$ cat config.mk
export PLATFORM = ihp-sg13g2
export DESIGN_NAME = seg_bus_monitor
export DESIGN_NICKNAME = d
export VERILOG_FILES = /design/src/rtl/seg_bus_monitor.sv
export SDC_FILE = /design/constraint.sdc
export NUM_CORES = 1
export LEC_CHECK = 0
export BUFFER_PORTS_ARGS = -buffer_cell sg13g2_buf_2
export CAP_MARGIN = 20
export CORE_MARGIN = 20
export CORE_UTILIZATION = 33
export CTS_CLUSTER_DIAMETER = 60
export DETAILED_ROUTE_END_ITERATION = 16
export SLEW_MARGIN = 20
export SYNTH_ARGS = -nofsm -noshare
export SYNTH_HDL_FRONTEND = slang
export SYNTH_SLANG_ARGS = --single-unit
$ cat constraint.sdc
create_clock -name clk -period 3.9 [get_ports clk]
set_input_delay 0.78 -clock clk [delete_from_list [all_inputs] [get_ports clk]]
set_output_delay 0.78 -clock clk [all_outputs]
set_load 0.01 [all_outputs]
$ cat src/rtl/seg_bus_monitor.sv
// Seven-segment bus reader: debounces each multiplexed digit, decodes it back to hex
// and keeps a per-digit shadow with freshness timers and sticky error flags.
module seg_bus_monitor #(
    parameter int STABLE_CYCLES   = 4,
    parameter int REFRESH_TIMEOUT = 1024,
    parameter int CNT_W           = 11
) (
    input  logic        clk,
    input  logic        rst,
    input  logic [11:0] segs_in,
    output logic [15:0] digits,
    output logic [3:0]  dp,
    output logic [3:0]  digit_valid,
    output logic        capture_stb,
    output logic [1:0]  capture_idx,
    output logic        frame_done,
    output logic        err_pattern,
    output logic        err_collision
);
    typedef enum logic [1:0] {TRACK, EVAL, HOLD} state_t;

    state_t           state;
    logic [11:0]      sample;
    logic [11:0]      prev_sample;
    logic [CNT_W-1:0] stable_cnt;
    logic [CNT_W-1:0] timer [4];
    logic [3:0]       seen;

    logic             changed;
    logic [3:0]       en;
    logic [2:0]       en_cnt;
    logic [1:0]       en_idx;
    logic [6:0]       seg_on;
    logic             blank;
    logic             legal;
    logic [3:0]       code;
    logic [3:0]       seen_base;
    logic [CNT_W-1:0] cnt_inc;

    // EVAL looks at prev_sample: it always holds the settled pattern, while sample
    // may already carry the next bus value.
    always_comb begin
        changed   = sample != prev_sample;
        en        = ~prev_sample[11:8];
        en_cnt    = 3'(en[0]) + 3'(en[1]) + 3'(en[2]) + 3'(en[3]);
        en_idx    = 2'd0;
        for (int i = 0; i < 4; i++) begin
            if (en[i]) en_idx = 2'(i);
        end
        seg_on    = ~prev_sample[6:0];
        blank     = seg_on == 7'h00;
        legal     = 1'b1;
        code      = 4'h0;
        case (seg_on)
            7'h3F: code = 4'h0;
            7'h06: code = 4'h1;
            7'h5B: code = 4'h2;
            7'h4F: code = 4'h3;
            7'h66: code = 4'h4;
            7'h6D: code = 4'h5;
            7'h7D: code = 4'h6;
            7'h07: code = 4'h7;
            7'h7F: code = 4'h8;
            7'h6F: code = 4'h9;
            7'h77: code = 4'hA;
            7'h7C: code = 4'hB;
            7'h39: code = 4'hC;
            7'h5E: code = 4'hD;
            7'h79: code = 4'hE;
            7'h71: code = 4'hF;
            default: legal = 1'b0;
        endcase
        seen_base = (seen == 4'hF) ? 4'h0 : seen;
        cnt_inc   = changed ? CNT_W'(1) : stable_cnt + CNT_W'(1);
    end

    always_ff @(posedge clk) begin
        if (rst) begin
            state         <= TRACK;
            sample        <= '1;
            prev_sample   <= '1;
            stable_cnt    <= '0;
            digits        <= '0;
            dp            <= '0;
            digit_valid   <= '0;
            capture_stb   <= 1'b0;
            capture_idx   <= 2'd0;
            frame_done    <= 1'b0;
            err_pattern   <= 1'b0;
            err_collision <= 1'b0;
            seen          <= '0;
            for (int i = 0; i < 4; i++) timer[i] <= '0;
        end else begin
            sample      <= segs_in;
            prev_sample <= sample;
            capture_stb <= 1'b0;
            frame_done  <= seen == 4'hF;
            seen        <= seen_base;

            for (int i = 0; i < 4; i++) begin
                if (timer[i] == CNT_W'(1)) digit_valid[i] <= 1'b0;
                if (timer[i] != '0) timer[i] <= timer[i] - CNT_W'(1);
            end

            // EVAL actions come after the timer loop so a capture beats a same-cycle expiry.
            case (state)
                TRACK: begin
                    stable_cnt <= cnt_inc;
                    if (cnt_inc == CNT_W'(STABLE_CYCLES)) state <= EVAL;
                end
                EVAL: begin
                    if (en_cnt > 3'd1) begin
                        err_collision <= 1'b1;
                    end else if (en_cnt == 3'd1) begin
                        if (blank) begin
                            digit_valid[en_idx] <= 1'b0;
                        end else if (!legal) begin
                            err_pattern         <= 1'b1;
                            digit_valid[en_idx] <= 1'b0;
                        end else begin
                            digits[{en_idx, 2'b00} +: 4] <= code;
                            dp[en_idx]                   <= ~prev_sample[7];
                            digit_valid[en_idx]          <= 1'b1;
                            capture_stb                  <= 1'b1;
                            capture_idx                  <= en_idx;
                            seen                         <= seen_base | (4'b0001 << en_idx);
                            timer[en_idx]                <= CNT_W'(REFRESH_TIMEOUT);
                        end
                    end
                    // A bus change landing on the EVAL cycle must not be lost in HOLD.
                    if (changed) begin
                        stable_cnt <= CNT_W'(1);
                        state      <= TRACK;
                    end else begin
                        state <= HOLD;
                    end
                end
                HOLD: begin
                    if (changed) begin
                        stable_cnt <= CNT_W'(1);
                        state      <= TRACK;
                    end
                end
                default: state <= TRACK;
            endcase
        end
    end
endmodule

==> results.yml, run 1 <==
outcome:
  status: "complete, but fails checks"
  violations: "fanout limit"
worst_setup_path:
  r2r_start: "prev_sample[5]"
  start_kind: "flop"
  cp_cell_sequence: "buf_1 -> or2_1 -> nor3_1 -> a221oi_1 -> nor2b_2 -> buf_1 -> a21oi_2 -> buf_1 -> nor4_1"
  arrival_ns: 2.07
  setup.worst_path.end_class: "flop"
  worst_path_largest_cell_delay_ns: 0.22
  cpMostUsedCell: "buf_1"
  r2r_end: "timer[3][0]"
  crit_fanout: 8
  crit_type: "reg -> reg"
  crit_end: "timer[3][0]"
  slowest_stage: "dfrbpq_1"
  rr_worst_depth: 9
  required_ns: 4.11
  regToRegSetupSlack_ns: 2.05
  crit_start: "prev_sample[5]"
synth:
  ys_ff_latch: 115
  yosys.cell_types.count: 39
  syn-cell-area_um2: 10900
  synth_seq_area_share_pct: 51.5
  yosys_warnings: 1
  syn_inst: 618
  syn_avg_cell_area_um2: 17.7
  synth_ff_type: "dfrbpq_1"
clock_network:
  cts_tree: "done"
  cts_hold_buf: 0
  postCtsSetupRepairBufs: 0
  clockRootBuffer: "buf_8"
  clk_pin_slew_ns: 0.02
  cts_made_buffers: 49
  cts.sinks: 115
  cts_resized: 0
  clk_latency_ns: 0.37
  clk_path_buf_depth: 3
  htreeDepth: 5
finish:
  drive_gt1_share_pct: 14.9
  final_area_um2: 13500
  fin_nets: 834
  fillers: 2005
  num_antenna_cells: 0
  final_cell_mix: "115 x dfrbpq_1, 115 x tiehi, 52 x nor3_1"
  areaGrowthSynthToFinish_pct: 23.1
  fin_cells: 831
global_route:
  antenna_found_initial: 0
  grt_usage_pct: 5.14
  gr-total-overflow: 0
  grt_max_degree: 17
  grt_pass1_wl_um: 29100
  grt_pass1_vias: 4671
floorplan:
  start_util_pct: 33.9
  die_x_um: 222
  fp.dieH_um: 222
  ios: 44
  rows: 47
  coreArea_um2: 32200
  n_tap_cell: 0
  fp.dieArea_um2: 49300
place:
  placed_area_um2: 11900
  portBuffers: 43
  place_congestion: 0.494
  dp.cells: 769
  dp_hpwl_um: 13700
routing:
  viasPerCell: 5.48
  routed_wl_um: 18500
  wl_per_cell_um: 22.2
  vias: 4551
  drcViolationCount: 0
  drt_iter0_markers: 175
  dr.pass1.iters: 4
  final_antenna_net_count: 0
power:
  powerDensity_nw_per_um2: 297
  static-leakage-power_nw: 1240
  vdd_drop_max_v: 0.00255
sta:
  slew_headroom_pct: 85.3
  drv_fanout: 1
  fin_crit_sh_pct: 47.5
  worst_clock_skew_ns: 0.00562
  whs_ns: 0.286
  worstMarginPinSlew_ns: 0.368
  max_freq_ghz: 0.540
  fin_crit_ns: 1.85
  slew_violations: 0
  setup_violations: 0
  hold_viol_final: 0
  rsz0062_at_grt: "no"
  fin_setup_tns_ns: 0
flow_run:
  max_cap_violations: 0
worst_hold_path:
  hp-class: "reg -> reg"
critical path: cells and delay by family, from the launching register on:
family | cells | cell delay [ns]
compound gates | 2 | 0.33
simple gates | 4 | 0.59
flops | 1 | 0.22
buf+inv | 3 | 0.56
report_power, final:
part / internal, mW / switching (mW) / total (mW)
Clock: 1.22 / 0.477 / 1.70
Combinational: 0.223 / 0.259 / 0.482
Sequential: 1.75 / 0.0769 / 1.82
logic make-up after synthesis:
kind of cell / share of synthesized area (%)
compound gates: 8.51
other cells: 0.0664
buf+inv: 5.59
flops: 51.5
xor+xnor: 4.25
mux: 3.37
simple gates: 26.7
worst min-delay path by stage:
stage,startpoint,end,slack [ns],cells after the start
detailed placement,seen[0],seen[0],0.28,2
global placement,seen[3],seen[3],0.27,2
finish,seen[0],seen[0],0.29,2
global route,seen[0],seen[0],0.31,2
CTS,seen[0],seen[0],0.29,2
floorplan,stable_cnt[3],state[0],0.26,1
flip-flops by register name (all words and copies together) (netlist names), 2 cells and up:
name         flops
stable_cnt      11
digit_valid      4
state            2
capture_idx      2
prev_sample     12
sample          12
dp               4
digits          16
timer           44
seen             4
final cells by class:
| class | count | area (um^2) | area share (%) |
|---|---|---|---|
| Timing Repair Buffer | 81 | 666 | 4.95 |
| Clock buffer | 49 | 1500 | 11.2 |
| Tie cell | 115 | 835 | 6.20 |
| Clock inverter | 13 | 70.8 | 0.526 |
| Multi-Input combinational cell | 445 | 4680 | 34.8 |
| Sequential cell | 115 | 5630 | 41.8 |
| Inverter | 13 | 72.6 | 0.539 |
metal layers:
| layer | vias to the layer above | track usage [%] | wire length (um) |
|---|---|---|---|
| Metal5 | - | 0 | 20 |
| Metal4 | 2 | 0 | 251 |
| Metal3 | 62 | 8.78 | 8550 |
| Metal2 | 1964 | 12.1 | 9650 |
| Metal1 | 2523 | - | - |
synthesized netlist by cell type, types with 7 or more instances:
library cell | instances | area share [%]
a21o_1 | 7 | 0.81
nor4_1 | 17 | 1.7
nand2_1 | 23 | 1.5
or2_1 | 31 | 2.6
nor2_1 | 37 | 2.5
nand2b_1 | 17 | 1.4
dfrbpq_1 | 115 | 52
o21ai_1 | 36 | 3.0
buf_4 | 9 | 1.2
or3_1 | 11 | 1.3
buf_1 | 18 | 1.2
nor3_1 | 52 | 4.3
mux2_1 | 17 | 2.8
inv_1 | 12 | 0.60
buf_2 | 10 | 0.83
xnor2_1 | 14 | 1.9
nor3_2 | 12 | 1.8
nor2b_1 | 32 | 2.7
xor2_1 | 18 | 2.4
nand3_1 | 20 | 1.7
a21oi_1 | 42 | 3.5
and2_1 | 14 | 1.2
per-stage QoR:
step / setup slack (ns) / utilization [%] / total power, mW
2_1_floorplan: 2.41 / - / 2.23
3_3_place_gp: 2.08 / 36.9 / 2.30
3_5_place_dp: 2.05 / 36.9 / 2.31
4_1_cts: 2.04 / 41.8 / 4.03
5_1_grt: 1.88 / 41.8 / 4.17
6_report: 2.05 / 41.8 / 4.00
Note: power is estimated with default switching activity, not from simulation.
==> inputs of run 2 (changes only) <==
Settings changed: ABC_AREA set to 1.
Clock period 3.9 ns to 1.65 ns, I/O delays scaled along.
==> results.yml, run 2 <==
synth:
  yosys.area.top_type: "dfrbpq_1"
  synth_seq_area_share_pct: 54.6
  synth_ff_type: "dfrbpq_1"
  syn_avg_cell_area_um2: 16.4
  synth.top_cell.area_share_pct: 54.6
  yosys.cell_types.count: 35
  synth_area_leaders: "dfrbpq_1 55%, nand2_1 5.3%, nor2_1 4.9%, a21oi_1 3.5%, nand3_1 3.3%"
  yosys_warnings: 1
  syn-cell-area_um2: 10300
  syn_inst: 628
  synth_most_common_cell: "dfrbpq_1"
  synth_common_cells: "115 x dfrbpq_1, 75 x nand2_1, 69 x nor2_1"
  ys_ff_latch: 115
power:
  static-leakage-power_nw: 1150
  seqPwrFrac_pct: 46.1
  p_int_mw: 7.60
  switching_share_pct: 20.5
  power_frac_comb_pct: 12.0
  clockPowerShare_pct: 41.9
  powerDensity_nw_per_um2: 720
  vdd_drop_max_v: 0.00563
  p_switching_mw: 1.96
  totalPowerFinal_mw: 9.56
finish:
  num_antenna_cells: 0
  fin_nets: 888
  areaGrowthSynthToFinish_pct: 28.7
  drive_gt1_share_pct: 17.7
  reg_top3: "timer x44, digits x16"
  regMostFlops: "timer"
  fin_cells: 885
  final_area_um2: 13300
  fillers: 1893
  layout_commonest_cell: "tiehi"
  final_cell_mix: "115 x tiehi, 108 x dfrbpq_1, 74 x nand2_1"
  largest_reg_flops: 44
sta:
  worst_clock_skew_ns: 0.00700
  final.setup.worst_slack_ns: 0.0477
  worstMarginPinSlew_ns: 0.307
  fin_crit_sh_pct: 97.1
  drv_fanout: 1
  hold_viol_final: 0
  fin_setup_tns_ns: 0
  max_freq_ghz: 0.624
  slew_violations: 0
  setup_violations: 0
  fin_crit_ns: 1.60
  slew_headroom_pct: 87.8
routing:
  dr.pass1.iters: 4
  vias: 4588
  wl_per_cell_um: 20.4
  final_antenna_net_count: 0
  routed_wl_um: 18000
  drcViolationCount: 0
  viasPerCell: 5.18
  drt_iter0_markers: 197
floorplan:
  n_tap_cell: 0
  fp.dieH_um: 217
  fp.dieArea_um2: 47000
  die_x_um: 217
  ios: 44
  rows: 46
  start_util_pct: 33.7
  coreArea_um2: 30600
outcome:
  violations: "fanout limit"
  status: "complete, but fails checks"
worst_setup_path:
  cp_cell_sequence: "nor3_2 -> nand4_1 -> nand3_1 -> nor3_2 -> nand4_1 -> buf_2 -> nand2_2 -> buf_2 -> nor2_2 -> buf_1 -> buf_1 -> a221oi_1"
  crit_buf_inv: 4
  start_kind: "flop"
  rr_worst_depth: 12
  regToRegSetupSlack_ns: 0.05
  cp_top_family: "simple AND/OR/NAND/NOR gates"
  crit_end: "timer[0][8]"
  crit_type: "reg -> reg"
  arrival_ns: 1.83
  setup.worst_path.end_class: "flop"
  slowest_stage: "dfrbpq_2"
  required_ns: 1.88
  r2r_start: "prev_sample[5]"
  path_depth: 12
  crit_fanout: 8
  worst_path_largest_cell_delay_ns: 0.22
  r2r_end: "timer[0][8]"
  crit_start: "prev_sample[5]"
clock_network:
  cts_tree: "done"
  clk_latency_ns: 0.37
  cts_hold_buf: 0
  clk_path_buf_depth: 3
  clockRootBuffer: "buf_8"
  htreeDepth: 5
  cts.sinks: 115
  clk_pin_slew_ns: 0.02
  cts_made_buffers: 49
place:
  place_congestion: 0.514
  placed_area_um2: 11500
  portBuffers: 43
  dp.cells: 795
  place_ws_ns: 0.0293
  dp_hpwl_um: 13200
global_route:
  grt_pass1_wl_um: 28300
  grt_usage_pct: 5.22
  grt_max_degree: 17
  antenna_found_initial: 0
  gr-total-overflow: 0
  grt_pass1_vias: 4587
flow_run:
  max_cap_violations: 0
worst_hold_path:
  min_from: "segs_in[5]"
  hp-class: "in -> reg"
  hold_path_depth: 2
-- run 2: area by class of cell --
| type | count | area (um^2) | area share (%) |
|---|---|---|---|
| Sequential cell | 115 | 5650 | 42.5 |
| Tie cell | 115 | 835 | 6.29 |
| Multi-Input combinational cell | 420 | 3970 | 29.9 |
| Timing Repair Buffer | 103 | 844 | 6.36 |
| Inverter | 70 | 405 | 3.05 |
| Clock inverter | 13 | 70.8 | 0.533 |
| Clock buffer | 49 | 1500 | 11.3 |
-- run 2: power groups by stage --
stage                     logic [mW]  registers, mW  clock network (mW)
final                           1.15           4.41                4.01
after global routing            1.32           4.44                4.23
after CTS                       1.14           4.41                4.07
after detailed placement        1.12           4.43                   0
after global placement          1.12           4.43                   0
after floorplan                0.954           4.38                   0
-- run 2: timing repair --
item / in CTS / in global routing
setup buffers: 0 / 28
setup endpoints to repair: 0 / 43
resized for setup: 0 / 13
-- run 2: how the worst min path moves through the flow --
stage	endpoint	slack, ns
after floorplan	timer[2][0]	0.26
after global placement	prev_sample[8]	0.28
after detailed placement	prev_sample[5]	0.28
after CTS	sample[5]	0.1
after global routing	sample[11]	0.1
final	sample[5]	0.12
-- run 2: layer usage --
| layer | vias to the layer above | wire length, um | track usage [%] |
|---|---|---|---|
| Metal5 | - | 0 | 0 |
| Metal4 | 0 | 563 | 0.0841 |
| Metal3 | 75 | 8130 | 8.86 |
| Metal2 | 1963 | 9320 | 12.3 |
| Metal1 | 2550 | - | - |
-- run 2: per-stage QoR --
stage	hold WS, ns	util [%]
5_1_grt	0.0965	43.3
3_3_place_gp	0.280	37.4
2_1_floorplan	0.261	-
4_1_cts	0.0953	42.5
3_5_place_dp	0.279	37.4
6_report	0.121	43.3
-- run 2: logic make-up (layout without fill, tap and decap cells) --
kind of cell    Yosys count  count (layout)  share of synthesized area [%]
compound gates           91              91                           8.83
xor+xnor                 22              22                           3.10
buf+inv                  92             235                           6.97
flops                   115             115                           54.6
other cells               1             115                         0.0704
simple gates            307             307                           26.4
==> inputs of run 3 (changes only) <==
Settings changed: BUFFER_PORTS_ARGS -buffer_cell sg13g2_buf_2 to not set, DONT_BUFFER_PORTS set to 1.
==> results.yml, run 3 (same netlist as run 2, synthesis figures left out) <==
worst_setup_path:
  crit_fanout: 8
  r2r_start: "prev_sample[1]"
  rr_worst_depth: 13
  regToRegSetupSlack_ns: 0.07
  arrival_ns: 1.83
  start_kind: "flop"
  required_ns: 1.89
  setup.worst_path.end_class: "flop"
  r2r_end: "timer[0][6]"
  crit_type: "reg -> reg"
routing:
  drt_iter0_markers: 120
  wl_per_cell_um: 22.0
  routed_wl_um: 18100
  viasPerCell: 5.36
  vias: 4409
  final_antenna_net_count: 0
  dr.pass1.iters: 4
  drcViolationCount: 0
sta:
  setup_violations: 0
  worst_clock_skew_ns: 0.00862
  fin_crit_sh_pct: 96.0
  drv_fanout: 1
  hold_viol_final: 0
  whs_ns: 0.0241
  fin_crit_ns: 1.58
  fin_setup_tns_ns: 0
  final.setup.worst_slack_ns: 0.0660
  slew_violations: 0
  slew_headroom_pct: 84.8
  worstMarginPinSlew_ns: 0.380
  max_freq_ghz: 0.631
clock_network:
  cts_hold_buf: 0
  cts.sinks: 115
  clk_latency_ns: 0.37
  htreeDepth: 5
  clk_path_buf_depth: 3
  cts_made_buffers: 49
  clockRootBuffer: "buf_8"
  cts_tree: "done"
  clk_pin_slew_ns: 0.02
floorplan:
  coreArea_um2: 30600
  die_x_um: 217
  n_tap_cell: 0
  ios: 44
  start_util_pct: 33.7
  rows: 46
  fp.dieArea_um2: 47000
  fp.dieH_um: 217
finish:
  final_area_um2: 12700
  layout_commonest_cell: "tiehi"
  drive_gt1_share_pct: 13.5
  largest_reg_flops: 44
  areaGrowthSynthToFinish_pct: 23.5
  reg_top3: "timer x44, digits x16"
  fin_nets: 826
  final_cell_mix: "115 x tiehi, 108 x dfrbpq_1, 75 x nand2_1"
  num_antenna_cells: 0
  regMostFlops: "timer"
power:
  static-leakage-power_nw: 1180
  powerDensity_nw_per_um2: 754
  vdd_drop_max_v: 0.0111
  totalPowerFinal_mw: 9.60
worst_hold_path:
  hold_path_depth: 1
  hp-class: "in -> reg"
  hold_path_end: "capture_idx[1]"
  min_from: "rst"
global_route:
  grt_usage_pct: 5.24
  grt_pass1_wl_um: 28400
  grt_max_degree: 39
  gr-total-overflow: 0
  grt_pass1_vias: 4525
  antenna_found_initial: 0
outcome:
  status: "complete, but fails checks"
  violations: "fanout limit"
place:
  dp_hpwl_um: 13200
  portBuffers: 0
  placed_area_um2: 11100
  place_ws_ns: 0.0177
  place_congestion: 0.512
flow_run:
  max_cap_violations: 0
run 3: layout make-up:
| type | count | area [um^2] |
|---|---|---|
| Tie cell | 115 | 835 |
| Clock buffer | 49 | 1500 |
| Multi-Input combinational cell | 420 | 3970 |
| Timing Repair Buffer | 41 | 312 |
| Sequential cell | 115 | 5650 |
| Inverter | 70 | 406 |
| Clock inverter | 13 | 70.8 |
| Fill cell | 1918 | 17900 |
run 3: how the worst max path moves through the flow:
stage / end / depth (start not counted) / slack, ns / start
global route: digits[5] / 11 / -0.03 / prev_sample[1]
detailed placement: digits[1] / 12 / 0.02 / prev_sample[4]
CTS: digits[1] / 12 / 0.0004 / prev_sample[4]
floorplan: digits[12] / 14 / 0.25 / prev_sample[4]
global placement: digits[0] / 12 / 0.07 / prev_sample[6]
finish: timer[0][6] / 13 / 0.07 / prev_sample[1]
run 3: worst max-delay path, stage by stage, from the launching register on:
cell and delay, ns:
dfrbpq_2 0.23, inv_2 0.06, nor2_2 0.08, nand2_1 0.11, o21ai_1 0.18, nor3_2 0.08
nand4_1 0.05, buf_2 0.13, nand2_2 0.11, buf_1 0.10, nor2_1 0.12, nor2_2 0.12
inv_1 0.07, a21oi_1 0.04
run 3: what timing repair did:
action | in CTS | in global routing
setup buffers | 0 | 11
setup endpoints to repair | 0 | 44
resized for setup | 0 | 11
run 3: stage by stage:
step	utilization, %	std cells
2_1_floorplan	-	742
3_3_place_gp	36.1	750
5_1_grt	41.6	823
3_5_place_dp	36.1	750
6_report	41.6	823
4_1_cts	41.2	812
run 3: layer usage:
layer	wire length, um	global-route usage, %	up-vias
Metal1	-	-	2434
Metal4	159	0	0
Metal3	8300	8.89	34
Metal5	0	0	-
Metal2	9620	12.4	1941
run 3: power breakdown:
| part | switching [mW] | total (mW) | internal (mW) |
|---|---|---|---|
| clock | 1.14 | 4.03 | 2.89 |
| combinational | 0.679 | 1.16 | 0.483 |
| sequential | 0.176 | 4.41 | 4.23 |
| total | 1.99 | 9.60 | 7.61 |
